### src/rtl/legv8_control_unit.sv
// legv8_control_unit: multi-cycle LEGv8 sequencer driving the 40-bit datapath control word.
// Define CU_COND_BRANCH_EN to decode B.cond; otherwise B.cond is treated as illegal.
module legv8_control_unit #(
    parameter logic [4:0] FS_AND   = 5'h00,
    parameter logic [4:0] FS_ORR   = 5'h04,
    parameter logic [4:0] FS_ADD   = 5'h08,
    parameter logic [4:0] FS_SUB   = 5'h09,
    parameter logic [4:0] FS_EOR   = 5'h0C,
    parameter logic [4:0] FS_PASSA = 5'h10
) (
    input  logic        clock,
    input  logic        reset,
    input  logic [31:0] instruction,
    input  logic [3:0]  sr_flags,
    output logic [39:0] control_word,
    output logic [2:0]  state,
    output logic        halted,
    output logic        illegal
);
    typedef enum logic [2:0] {RST = 3'd0, FETCH = 3'd1, EX0 = 3'd2, EX1 = 3'd3, HALT = 3'd7} state_t;

    state_t      r_state;
    logic        r_illegal;
    state_t      w_ns;
    logic [2:0]  w_cgs;
    logic [1:0]  w_ds, w_ps, w_size;
    logic [4:0]  w_fs, w_da, w_sa, w_sb, w_r_fs, w_alu_fs;
    logic        w_as, w_bsel, w_il, w_sl, w_c0, w_mw, w_rw, w_ill;
    logic        w_is_r, w_is_addi, w_is_subi, w_is_imm, w_is_alu, w_is_sub;
    logic        w_is_ldur, w_is_stur, w_is_b, w_is_bl, w_is_cbz, w_is_cbnz, w_is_hlt;
    logic [10:0] w_op;
    logic [4:0]  w_rd, w_rn, w_rm;
    logic        w_unused_imm;

    assign w_op = instruction[31:21];
    assign w_rd = instruction[4:0];
    assign w_rn = instruction[9:5];
    assign w_rm = instruction[20:16];
    // Immediate fields are consumed by the datapath constant generator, not here.
    assign w_unused_imm = ^instruction[15:10];

    always_comb begin
        w_is_r = 1'b1;
        w_r_fs = FS_ADD;
        case (w_op)
            11'h458: w_r_fs = FS_ADD;
            11'h658: w_r_fs = FS_SUB;
            11'h450: w_r_fs = FS_AND;
            11'h550: w_r_fs = FS_ORR;
            11'h650: w_r_fs = FS_EOR;
            default: w_is_r = 1'b0;
        endcase
    end

    assign w_is_addi = w_op[10:1] == 10'h244;
    assign w_is_subi = w_op[10:1] == 10'h344;
    assign w_is_imm  = w_is_addi | w_is_subi;
    assign w_is_alu  = w_is_r | w_is_imm;
    assign w_is_sub  = (w_op == 11'h658) | w_is_subi;
    assign w_alu_fs  = w_is_imm ? (w_is_subi ? FS_SUB : FS_ADD) : w_r_fs;
    assign w_is_ldur = w_op == 11'h7C2;
    assign w_is_stur = w_op == 11'h7C0;
    assign w_is_b    = w_op[10:5] == 6'b000101;
    assign w_is_bl   = w_op[10:5] == 6'b100101;
    assign w_is_cbz  = w_op[10:3] == 8'b10110100;
    assign w_is_cbnz = w_op[10:3] == 8'b10110101;
    assign w_is_hlt  = w_op == 11'h6A2;

`ifdef CU_COND_BRANCH_EN
    logic w_is_bcond, w_cond_base, w_cond_true;
    assign w_is_bcond = w_op[10:3] == 8'b01010100;
    // flags are {V,C,N,Z}; odd condition codes invert the even base test
    always_comb begin
        case (instruction[3:1])
            3'b000:  w_cond_base = sr_flags[0];
            3'b001:  w_cond_base = sr_flags[2];
            3'b010:  w_cond_base = sr_flags[1];
            3'b011:  w_cond_base = sr_flags[3];
            3'b100:  w_cond_base = sr_flags[2] & ~sr_flags[0];
            3'b101:  w_cond_base = sr_flags[1] == sr_flags[3];
            3'b110:  w_cond_base = ~sr_flags[0] & (sr_flags[1] == sr_flags[3]);
            default: w_cond_base = 1'b1;
        endcase
    end
    assign w_cond_true = (instruction[3:1] == 3'b111) | (w_cond_base ^ instruction[0]);
`else
    logic w_unused_flags;
    assign w_unused_flags = ^sr_flags[3:1];
`endif

    always_comb begin
        w_cgs  = 3'b000;
        w_ns   = FETCH;
        w_as   = 1'b0;
        w_ds   = 2'b00;
        w_ps   = 2'b00;
        w_bsel = 1'b0;
        w_il   = 1'b0;
        w_sl   = 1'b0;
        w_fs   = 5'd0;
        w_c0   = 1'b0;
        w_size = 2'b00;
        w_mw   = 1'b0;
        w_rw   = 1'b0;
        w_da   = 5'd0;
        w_sa   = 5'd0;
        w_sb   = 5'd0;
        w_ill  = 1'b0;
        case (r_state)
            FETCH: begin
                w_as   = 1'b1;
                w_ds   = 2'b11;
                w_size = 2'b11;
                w_il   = 1'b1;
                w_ps   = 2'b01;
                w_ns   = EX0;
            end
            EX0: begin
                if (w_is_alu) begin
                    w_sa   = w_rn;
                    w_sb   = w_rm;
                    w_bsel = w_is_imm;
                    w_da   = w_rd;
                    w_rw   = 1'b1;
                    w_fs   = w_alu_fs;
                    w_c0   = w_is_sub;
                    w_sl   = w_is_sub;
                end else if (w_is_ldur | w_is_stur) begin
                    w_sa   = w_rn;
                    w_bsel = 1'b1;
                    w_cgs  = 3'b001;
                    w_fs   = FS_ADD;
                    w_size = 2'b11;
                    w_ds   = w_is_ldur ? 2'b11 : 2'b01;
                    w_rw   = w_is_ldur;
                    w_mw   = w_is_stur;
                    w_da   = w_is_ldur ? w_rd : 5'd0;
                    w_sb   = w_is_stur ? w_rd : 5'd0;
                end else if (w_is_b) begin
                    w_cgs = 3'b010;
                    w_ps  = 2'b10;
                end else if (w_is_bl) begin
                    w_ds = 2'b10;
                    w_rw = 1'b1;
                    w_da = 5'd30;
                    w_ns = EX1;
                end else if (w_is_cbz | w_is_cbnz) begin
                    w_sa = w_rd;
                    w_fs = FS_PASSA;
                    w_sl = 1'b1;
                    w_ns = EX1;
`ifdef CU_COND_BRANCH_EN
                end else if (w_is_bcond) begin
                    w_cgs = 3'b011;
                    w_ps  = w_cond_true ? 2'b10 : 2'b00;
`endif
                end else if (w_is_hlt) begin
                    w_ns = HALT;
                end else begin
                    w_ill = 1'b1;
                    w_ns  = HALT;
                end
            end
            EX1: begin
                // Z here was loaded by the PASSA in EX0
                if (w_is_bl) begin
                    w_cgs = 3'b010;
                    w_ps  = 2'b10;
                end else if ((w_is_cbz & sr_flags[0]) | (w_is_cbnz & ~sr_flags[0])) begin
                    w_cgs = 3'b011;
                    w_ps  = 2'b10;
                end
            end
            HALT:    w_ns = HALT;
            default: w_ns = FETCH;
        endcase
    end

    always_ff @(posedge clock or negedge reset) begin
        if (!reset) begin
            r_state   <= RST;
            r_illegal <= 1'b0;
        end else begin
            r_state   <= w_ns;
            r_illegal <= r_illegal | w_ill;
        end
    end

    assign control_word = {w_cgs, w_ns, w_as, w_ds, w_ps, 1'b0, w_bsel, w_il, w_sl,
                           w_fs, w_c0, w_size, w_mw, w_rw, w_da, w_sa, w_sb};
    assign state   = r_state;
    assign halted  = r_state == HALT;
    assign illegal = r_illegal;
endmodule

### config.mk
export PLATFORM = asap7
export DESIGN_NAME = legv8_control_unit
export DESIGN_NICKNAME = d
export VERILOG_FILES = /design/src/rtl/legv8_control_unit.sv
export SDC_FILE = /design/constraint.sdc
export NUM_CORES = 1
export LEC_CHECK = 0
export BUFFER_PORTS_ARGS = -buffer_cell BUFx4_ASAP7_75t_R
export CELL_PAD_IN_SITES_DETAIL_PLACEMENT = 0
export CELL_PAD_IN_SITES_GLOBAL_PLACEMENT = 1
export CORE_ASPECT_RATIO = 0.8
export CORE_MARGIN = 1
export CORE_UTILIZATION = 25
export CORNER = WC
export DETAILED_ROUTE_END_ITERATION = 10
export GPL_ROUTABILITY_DRIVEN = 0
export PLACE_DENSITY = 0.84
export SLEW_MARGIN = 20
export SYNTH_ARGS = -nofsm -noshare
export SYNTH_HDL_FRONTEND = slang
export SYNTH_SLANG_ARGS = --single-unit
### constraint.sdc
# times in ps, capacitances in fF
create_clock -name clock -period 410 [get_ports clock]
set_clock_uncertainty 10 [all_clocks]
set_input_delay 61.5 -clock clock [delete_from_list [all_inputs] [get_ports clock]]
set_output_delay 61.5 -clock clock [all_outputs]
set_load 5 [all_outputs]
# Word-level counts from Yosys, hierarchy flattened
# Cells that the tools add are included.
[classes]
mux = 80
eq_ne = 18
n_reduce_logical = 1
n_bitwise = 10
[op_table]
columns = ["operator", "n"]
rows = [
  ["2-to-1 mux 5 bit", 23],
  ["equality test 11 bit (second input constant)", 8],
  ["2-to-1 mux 2 bit", 17],
  ["2-to-1 mux 1 bit", 29],
  ["equality test 10 bit (second input constant)", 2],
  ["equality test 8 bit (second input constant)", 2],
  ["one-hot mux 4 bit (4 select lines)", 1],
  ["2-to-1 mux 3 bit", 5],
  ["one-hot mux 2 bit (2 select lines)", 3],
  ["one-hot mux 3 bit (3 select lines)", 1],
  ["OR 1 bit", 7],
  ["equality test 3 x 2 -> 1 bit (second input constant)", 2],
  ["equality test 6 x 3 -> 1 bit (second input constant)", 1],
  ["equality test 6 bit (second input constant)", 1],
  ["one-hot mux 2 bit (3 select lines)", 1],
  ["OR reduction 5 bit", 1],
  ["equality test 3 x 1 -> 1 bit (second input constant)", 1],
  ["equality test 3 bit (second input constant)", 1],
  ["AND 1 bit", 2],
  ["inverter 1 bit", 1],
]
[word_totals]
out_inout_bits = 45
input_bits = 38
ff_bits = 4

# Longest topological paths before layout
# Gate-level depths: netlist (run 1).
[logic_depth]
word_depth = 9
depth_mapped = 8
ltp_nobuf = 5

# Worst setup path after synthesis (run 1)
# Ideal clock, no wire load.
[synth_path]
path_type = "flip-flop to output port"
startpoint = "register r_state[1] (netlist: state[1])"
endpoint = "output control_word[38]"
stages_incl_launch_ff = 8
path_slack_ps = -111.7
arrival_time_ps = 450.2
n_path_buf = 4
t_required_ps = 338.5
path_cell_list = "DFFASRHQNx1 INVx1 AND3x1 BUFx3 BUFx2 AO32x1 BUFx2 BUFx2"
[synth_via]
elab_chain_cells = 2
elab_cells_between_ends = 3
classes_between = "eq/ne: 2; mux: 1"
[synth_lines]
columns = ["item", "line_no", "rtl"]
rows = [
  ["start, declared", "22", "state_t r_state;"],
  ["start signal, assigned", "184", "r_state <= w_ns;"],
  ["equality test 3 x 2 -> 1 bit", "109", "case (r_state)"],
  ["one-hot mux 2 bit (2 select lines) *", "109", ""],
  ["end, declared", "15", "output logic [39:0] control_word,"],
]
# Every way passes the cells marked *; elsewhere a longest branch is shown, timed or not.

# Final worst setup path (run 1)
[layout_path]
startpoint = "register r_state[1] (netlist: state[1])"
endpoint = "output control_word[8]"
[layout_via]
elab_chain_cells = 2
[layout_lines]
columns = ["item", "line_no"]
rows = [
  ["equality test 3 x 2 -> 1 bit", "109"],
  ["2-to-1 mux 5 bit", "109"],
]
# Every way passes these cells.

==> results of run 1 <==
power by group:
group	total [mW]	internal [mW]	switching (mW)
clock	0.00941	0.00573	0.00368
sequential	0.0164	0.0139	0.00249
combinational	0.151	0.0732	0.0773
cell families (layout without fill, tap and decap cells):
family,Yosys count,count (layout),share of synthesized area
other cells,2,7,0.00659
buf+inv,49,140,0.248
simple gates,48,48,0.368
flops,4,4,0.114
xor+xnor,2,2,0.0241
compound gates,27,27,0.239
cell usage in the layout, fill, tap and decap left out, types with 2 or more instances in the layout:
cell         instances
XOR2x2               2
AND2x4               2
DFFASRHQNx1          4
AND2x2               4
BUFx4f               9
NOR2x1               7
INVx1               10
OR4x1                2
TIEHIx1              4
AND3x1               2
BUFx12f              5
AO32x1              12
BUFx4               33
AND5x2               3
AO21x2               2
TIELOx1              3
AND4x1               5
OA21x2               6
BUFx3                7
INVx2                6
OR3x1                4
BUFx6f              28
AO21x1               2
NOR3x1               2
AND3x4               3
OR2x2                2
NAND2x1              5
AND4x2               3
BUFx2               42
worst max-delay path by stage:
stage	to	depth (start not counted)	start
final	control_word[8]	6	state[1]$_DFF_PN0_
after global routing	control_word[7]	6	state[1]$_DFF_PN0_
after CTS	control_word[5]	6	state[1]$_DFF_PN0_
after detailed placement	control_word[35]	7	instruction[30]
after global placement	control_word[35]	7	instruction[30]
after floorplan	control_word[38]	7	state[1]$_DFF_PN0_
Yosys cell counts (all sizes together):
cell	n
AND2	6
AND3	6
AND4	8
AND5	3
AO21	4
AO22	1
AO221	1
AO31	1
AO32	12
AOI21	1
BUF	33
DFFASRHQN	4
INV	16
NAND2	5
NOR2	7
NOR3	2
OA21	6
OAI22	1
OR2	2
OR3	4
OR4	3
OR5	2
TIEHI	1
TIELO	1
XOR2	2
state kept, by name (all words and copies together) (netlist names):
| name | flops |
|---|---|
| state | 3 |
| illegal | 1 |
final cells by class:
type	instances	area (µm²)	share of cell area
timing repair buffer	121	13.3	0.497
tie	7	0.306	0.0115
clock buffer	3	0.219	0.00820
multi-input combinational	77	9.24	0.346
tap	46	1.34	0.0503
inverter	16	0.787	0.0295
sequential	4	1.52	0.0568
layer usage:
| metal | up-vias | wire [µm] |
|---|---|---|
| M7 | - | 0 |
| M6 | 0 | 0 |
| M5 | 0 | 30 |
| M4 | 43 | 46 |
| M3 | 110 | 209 |
| M2 | 786 | 152 |
| M1 | 635 | - |
stage by stage:
stage	hold slack [ps]	setup WS, ps	instance area (µm²)
global route	19.8	-48.8	26.7
detailed placement	53.0	-65.1	22.7
finish	20.9	-41.6	26.7
CTS	21.0	-38.6	26.2
global placement	53.0	-59.6	22.7
floorplan	23.3	-27.2	14.3
worst max-delay path: stages, from the launching register on:
cell and delay [ps]:
DFFASRHQNx1 92, INVx2 20, AND3x4 50, AND2x4 32, AO21x2 47, AO32x1 53, BUFx6f 33
what timing repair did:
item	in CTS	in global routing
resized for setup	83	6
hold buffers	1	0
pin swaps	25	8
endpoints found under the setup margin	34	34
setup buffers	7	5
endpoints found under the hold margin	4	0
==> qor.txt, run 1 <==
First-iteration detailed-routing DRC count: 34
RSZ-0062 raised after global routing: yes
Worst Max-Slew Pin Slew: 97.0 ps
Cells after DPL: 259
Final ANT Viol Nets: 0
Final worst setup slack: -41.6 ps
Largest cells by area after synthesis: BUFx2 (13%), DFFASRHQNx1 (11%), AO32x1 (11%), BUFx3 (5.3%), INVx1 (5.3%)
Endpoints failing setup: 32
Clock slew at reported path FFs: 16 ps
# DRC: 0
Area Overhead vs Synth: 101%
MaxCap Viol Count: 0
Status: finished, violations left
Leak: 500 nW
Post-Synthesis Cell Area: 13.3 µm²
Slew Limit Fails: 0
Via count: 1574
Clock sinks: 4
Final worst path period share: 1.10
Worst R2R Start: state[1]$_DFF_PN0_
Routing usage on M2: 0.127
Crit. End Element: output port
Peak Freq: 2210 MHz
Fill cells: 261
Synth area leader: BUFx2
Crit start category: flop
Distinct cell type count after synthesis: 32
M3 Track Usage GR: 0.129
Crit path arrival time: 380 ps
Final core utilization: 0.530
Slew margin rel.: 0.697
Drt total wl: 438 µm
Worst-Skew Late Latency: 50 ps
DR pass1 iterations: 4
Row count: 23
R2R setup slack: 66 ps
Hpwl dp: 364 µm
CTS Buf Count: 3
ANT cells: 0
Final hold vios: 0
DR vias/cell: 5.74
GR M4 Demand/Resource: 0.0236
Chip width: 10.1 µm
Synthesis warning total: 1
Largest net degree at the start of global routing: 9
Max Buffers Root-to-Sink: 2
GR peak layer: M3
Routed WL per cell: 1.60 µm
All-layer global routing usage: 0.0630
I/O Buffers: 70
# H-tree levels: 1
Overflow after GRT: 0
Register bit total from synthesis: 4
Tightest Hold Check Type: input pin to async pin
Worst VDD drop: 0.00400 V
Post-Layout Cell Count: 274
Top cell type's share of synthesized area: 0.132
Starting Density: 0.264
First-pass GRT wire length: 703 µm
Required @ worst endpoint: 339 ps
Post-route setup TNS: -874 ps
Full die area: 86.5 µm²
Placeable core region: 50.3 µm²
Vias in the first global route: 1584
Share of cells above drive strength 1: 0.715
Root Buffer: BUFx2
Tot Pwr: 0.177 mW
Cells after Synth: 132
Seq/Total Area, Yosys: 0.114
Minimum clock period: 452 ps
FF-to-FF End: state[1]$_DFF_PN0_
Die span in y: 8.52 µm
Crit path kind: flop to output port
CTS tree: built
Failing checks: setup timing
Worst-path fanout max: 8
R2r worst-path depth: 6
I/O Pins: 83
Power Density: 6630 mW/mm²
Avg Cell Area, Syn: 0.101 µm²
Final net count: 268
(Power assumes the default switching activity.)
==> run 2, diff against run 1 <==
--- a/config.mk
+++ b/config.mk
@@ -7,14 +7,15 @@
 export LEC_CHECK = 0
 export BUFFER_PORTS_ARGS = -buffer_cell BUFx4_ASAP7_75t_R
 export CELL_PAD_IN_SITES_DETAIL_PLACEMENT = 0
-export CELL_PAD_IN_SITES_GLOBAL_PLACEMENT = 1
+export CELL_PAD_IN_SITES_GLOBAL_PLACEMENT = 2
 export CORE_ASPECT_RATIO = 0.8
 export CORE_MARGIN = 1
-export CORE_UTILIZATION = 25
+export CORE_UTILIZATION = 19
 export CORNER = WC
 export DETAILED_ROUTE_END_ITERATION = 10
 export GPL_ROUTABILITY_DRIVEN = 0
 export PLACE_DENSITY = 0.84
+export REMOVE_ABC_BUFFERS = 1
 export SLEW_MARGIN = 20
 export SYNTH_ARGS = -nofsm -noshare
 export SYNTH_HDL_FRONTEND = slang
==> qor.txt, run 2 (synthesized netlist as in run 1, its figures left out) <==
Routed WL per cell: 1.61 µm
R2r worst-path depth: 7
Routing usage on M2: 0.117
Full die area: 108 µm²
Final worst setup slack: -38.1 ps
Crit path arrival time: 377 ps
First-iteration detailed-routing DRC count: 33
Final worst path period share: 1.09
Final hold vios: 0
Area Overhead vs Synth: 98.7%
ANT cells: 0
Post-Layout Cell Count: 284
Share of cells above drive strength 1: 0.713
Required @ worst endpoint: 339 ps
# DRC: 0
DRT M2 WL: 176 µm
Peak Freq: 2230 MHz
Via count: 1568
GR M4 Demand/Resource: 0.0173
Crit path kind: flop to output port
I/O Buffers: 70
Tightest Hold Check Type: input pin to async pin
All-layer global routing usage: 0.0518
CTS Buf Count: 3
Minimum clock period: 448 ps
Crit. End Element: output port
Chip width: 11.3 µm
Worst-Skew Late Latency: 50 ps
Vias in the first global route: 1561
Final ANT Viol Nets: 0
RSZ-0062 raised after global routing: yes
Drt total wl: 456 µm
M4 WL: 54 µm
Tot Pwr: 0.169 mW
CP max-delay cell: DFFASRHQNx1
Number of flip-flops under the largest register name: 3
Cell Chain, Critical Path: INVx1, AND3x4, AND2x4, AO21x2, AO32x1, BUFx6f
Endpoints failing setup: 29
Crit start category: flop
Cells after DPL: 270
CTS tree: built
Routed M3 length: 203 µm
Worst-path fanout max: 7
Commonest non-fill, non-tap cell in the layout: BUFx2
Starting Density: 0.196
Final net count: 270
Largest net degree at the start of global routing: 10
Status: finished, violations left
Max Buffers Root-to-Sink: 2
DR pass1 iterations: 3
Worst Max-Slew Pin Slew: 88.1 ps
Leak: 498 nW
First-pass GRT wire length: 718 µm
Slew Limit Fails: 0
Die span in y: 9.48 µm
Slew margin rel.: 0.725
Leading cell types in the layout, fill and taps excluded: BUFx2 (40), BUFx4 (33), BUFx6f (27)
MaxCap Viol Count: 0
Power Density: 6400 mW/mm²
Overflow after GRT: 0
Failing checks: setup timing
Placeable core region: 67.7 µm²
DR vias/cell: 5.52
Clock sinks: 4
I/O Pins: 83
Clock slew at reported path FFs: 14 ps
Worst VDD drop: 0.00209 V
Row count: 27
GR peak layer: M2
M3 Track Usage GR: 0.0986
# H-tree levels: 1
CP peak stage delay: 84 ps
Root Buffer: BUFx2
Post-route setup TNS: -754 ps
Hpwl dp: 390 µm
[run 2: stage by stage]
| step | hold slack, ps | setup slack (ps) | utilization | instance area [µm²] |
|---|---|---|---|---|
| final | 20.3 | -38.1 | 0.390 | 26.4 |
| after CTS | 20.3 | -37.7 | 0.381 | 25.8 |
| after global placement | 52.7 | -62.6 | 0.337 | 22.8 |
| after global routing | 18.3 | -49.4 | 0.390 | 26.4 |
| after detailed placement | 52.8 | -67.4 | 0.337 | 22.8 |
| after floorplan | 23.3 | -140 | - | 10.9 |
[run 2: repair_timing]
item	CTS	global route
hold endpoints to repair	4	0
setup endpoints to repair	34	33
hold buffers	1	0
gates resized for setup	89	9
setup buffers	5	5
pin swaps	28	4
[run 2: per-layer routing]
metal  share of wire  up-vias
M4              0.12       36
M7                 0        -
M6                 0        0
M2              0.39      779
M1                 -      639
M3              0.45      114
M5             0.048        0
[run 2: path summary, 6_finish.rpt]
path	start	end	slack, ps
setup / recovery	state[1]$_DFF_PN0_	control_word[6]	-38
min in group clock	illegal$_DFF_PN0_	illegal$_DFF_PN0_	90
hold reg to reg	illegal$_DFF_PN0_	illegal$_DFF_PN0_	90
max in group asynchronous	reset	illegal$_DFF_PN0_	353
hold / removal	reset	state[0]$_DFF_PN0_	20
setup reg to reg	state[1]$_DFF_PN0_	state[2]$_DFF_PN0_	52
[run 2: report_power, final]
group / internal, mW / switching (mW)
Sequential: 0.0139 / 0.00199
Combinational: 0.0674 / 0.0759
Clock: 0.00571 / 0.00342
Total: 0.0871 / 0.0813
[run 2: worst max-delay path, delay by kind of cell, from the launching register on]
family / cells / cell delay (ps)
flops: 1 / 84
buf+inv: 2 / 55
simple gates: 2 / 82
compound gates: 2 / 103
[run 2: layout make-up]
| type | instances | area [µm²] |
|---|---|---|
| fillers | 357 | 41.3 |
| tie cells | 7 | 0.306 |
| well taps | 54 | 1.57 |
| inverters | 16 | 0.831 |
| multi-input cells | 77 | 9.00 |
| clock buffers | 3 | 0.219 |
| flip-flops and latches | 4 | 1.52 |
| repair buffers | 123 | 12.9 |
==> run 3, diff against run 2 <==
--- a/config.mk
+++ b/config.mk
@@ -10,11 +10,11 @@
 export CELL_PAD_IN_SITES_GLOBAL_PLACEMENT = 2
 export CORE_ASPECT_RATIO = 0.8
 export CORE_MARGIN = 1
-export CORE_UTILIZATION = 19
+export CORE_UTILIZATION = 21
 export CORNER = WC
 export DETAILED_ROUTE_END_ITERATION = 10
 export GPL_ROUTABILITY_DRIVEN = 0
-export PLACE_DENSITY = 0.84
+export PLACE_DENSITY = 0.88
 export REMOVE_ABC_BUFFERS = 1
 export SLEW_MARGIN = 20
 export SYNTH_ARGS = -nofsm -noshare
==> constraint.sdc (replaced) <==
# times in ps, capacitances in fF
create_clock -name clock -period 510 [get_ports clock]
set_clock_uncertainty 10 [all_clocks]
set_input_delay 76.5 -clock clock [delete_from_list [all_inputs] [get_ports clock]]
set_output_delay 76.5 -clock clock [all_outputs]
set_load 5 [all_outputs]
==> qor.txt, run 3 (synthesized netlist as in run 1, its figures left out) <==
Status: finished clean
Commonest non-fill, non-tap cell in the layout: BUFx4
I/O Buffers: 70
Number of flip-flops under the largest register name: 3
Tightest Hold Check Type: input pin to async pin
Area Overhead vs Synth: 67.6%
Fill cells: 345
RSZ-0062 raised after global routing: yes
Worst VDD drop: 0.00149 V
Worst Max-Slew Pin Slew: 100 ps
MaxCap Viol Count: 0
Crit. End Element: output port
# H-tree levels: 1
Final net count: 244
Max Buffers Root-to-Sink: 2
Full die area: 99.2 µm²
Placeable core region: 62.2 µm²
Power Density: 5400 mW/mm²
Final instance area: 22.3 µm²
All-layer global routing usage: 0.0522
Row count: 26
CP peak stage delay: 93 ps
Hpwl dp: 365 µm
Leading cell types in the layout, fill and taps excluded: BUFx4 (65), BUFx2 (25), INVx1 (16)
Final hold vios: 0
Crit path kind: input pin to output port
ANT cells: 0
Overflow after GRT: 0
CTS Buf Count: 3
Clock sinks: 4
Final ANT Viol Nets: 0
Crit start category: input pin
Buf+Inv Stages, Crit Path: 4
Chip width: 10.9 µm
Minimum clock period: 499 ps
CP max-delay cell: OR5x2
Endpoints failing setup: 0
First-pass GRT wire length: 671 µm
Via count: 1444
Peak Freq: 2000 MHz
Final worst path period share: 0.979
Place WS: -4.86 ps
Starting Density: 0.214
Final worst setup slack: 10.6 ps
Leak: 369 nW
Crit path arrival time: 413 ps
DR vias/cell: 5.64
Largest net degree at the start of global routing: 13
DR pass1 iterations: 2
Slew Limit Fails: 0
Root Buffer: BUFx2
Area post-placement: 21.4 µm²
Required @ worst endpoint: 424 ps
Routed WL per cell: 1.63 µm
Crit path top cell by count: BUFx4
Worst-Skew Late Latency: 50 ps
# DRC: 0
Delay-heaviest family, CP: buffers and inverters
Drt total wl: 418 µm
Die span in y: 9.11 µm
Tot Pwr: 0.120 mW
I/O Pins: 83
CTS tree: built
Share of cells above drive strength 1: 0.627
Cell Chain, Critical Path: BUFx4, OR5x2, OAI22x1, BUFx3, BUFx2, AO32x1, BUFx4
Clock slew at reported path FFs: 15 ps
First-iteration detailed-routing DRC count: 39
Worst-path fanout max: 7
Vias in the first global route: 1421
Slew margin rel.: 0.687
-- run 3: power by group --
part / switching [mW] / internal, mW / total, mW
sequential: 0.00220 / 0.0112 / 0.0134
clock: 0.00280 / 0.00460 / 0.00740
combinational: 0.0566 / 0.0426 / 0.0995
total: 0.0616 / 0.0584 / 0.120
-- run 3: through the flow --
step           instances  hold slack (ps)  setup TNS, ps   util
3_5_place_dp         250             68.0          -5.57  0.344
5_1_grt              256             9.52          -1.18  0.358
2_1_floorplan        104             38.3           -621      -
6_report             256             13.2              0  0.358
4_1_cts              254             13.2              0  0.349
3_3_place_gp         250             67.9          -4.50  0.344
-- run 3: worst paths after layout --
path / cells past startpoint / from / slack (ps) / endpoint
worst max register to register: 7 / state[1]$_DFF_PN0_ / 156 / illegal$_DFF_PN0_
worst min register to register: 2 / illegal$_DFF_PN0_ / 86 / illegal$_DFF_PN0_
min in group clock: 2 / illegal$_DFF_PN0_ / 86 / illegal$_DFF_PN0_
worst max-delay path: 7 / instruction[26] / 11 / control_word[0]
worst min-delay path: 1 / reset / 13 / state[2]$_DFF_PN0_
max in group asynchronous: 1 / reset / 461 / state[0]$_DFF_PN0_
-- run 3: timing repair --
action                     4_1_cts  5_1_grt
pin swaps                        3        3
hold buffers                     0        0
setup endpoints to repair        9       13
gates resized for setup          2        9
setup buffers                    1        2
hold endpoints to repair         0        0
-- run 3: layout make-up --
type | count | area, µm² | share of cell area
flip-flops and latches | 4 | 1.52 | 0.0681
tie cells | 7 | 0.306 | 0.0138
multi-input cells | 77 | 8.69 | 0.390
well taps | 52 | 1.52 | 0.0681
inverters | 16 | 0.700 | 0.0314
repair buffers | 97 | 9.32 | 0.418
clock buffers | 3 | 0.219 | 0.00982
-- run 3: routing by layer --
metal | wire (µm) | track usage
M6 | 0 | 0
M4 | 37 | 0.0151
M2 | 183 | 0.127
M5 | 28 | 0.0223
M3 | 169 | 0.0902
M7 | 0 | 0
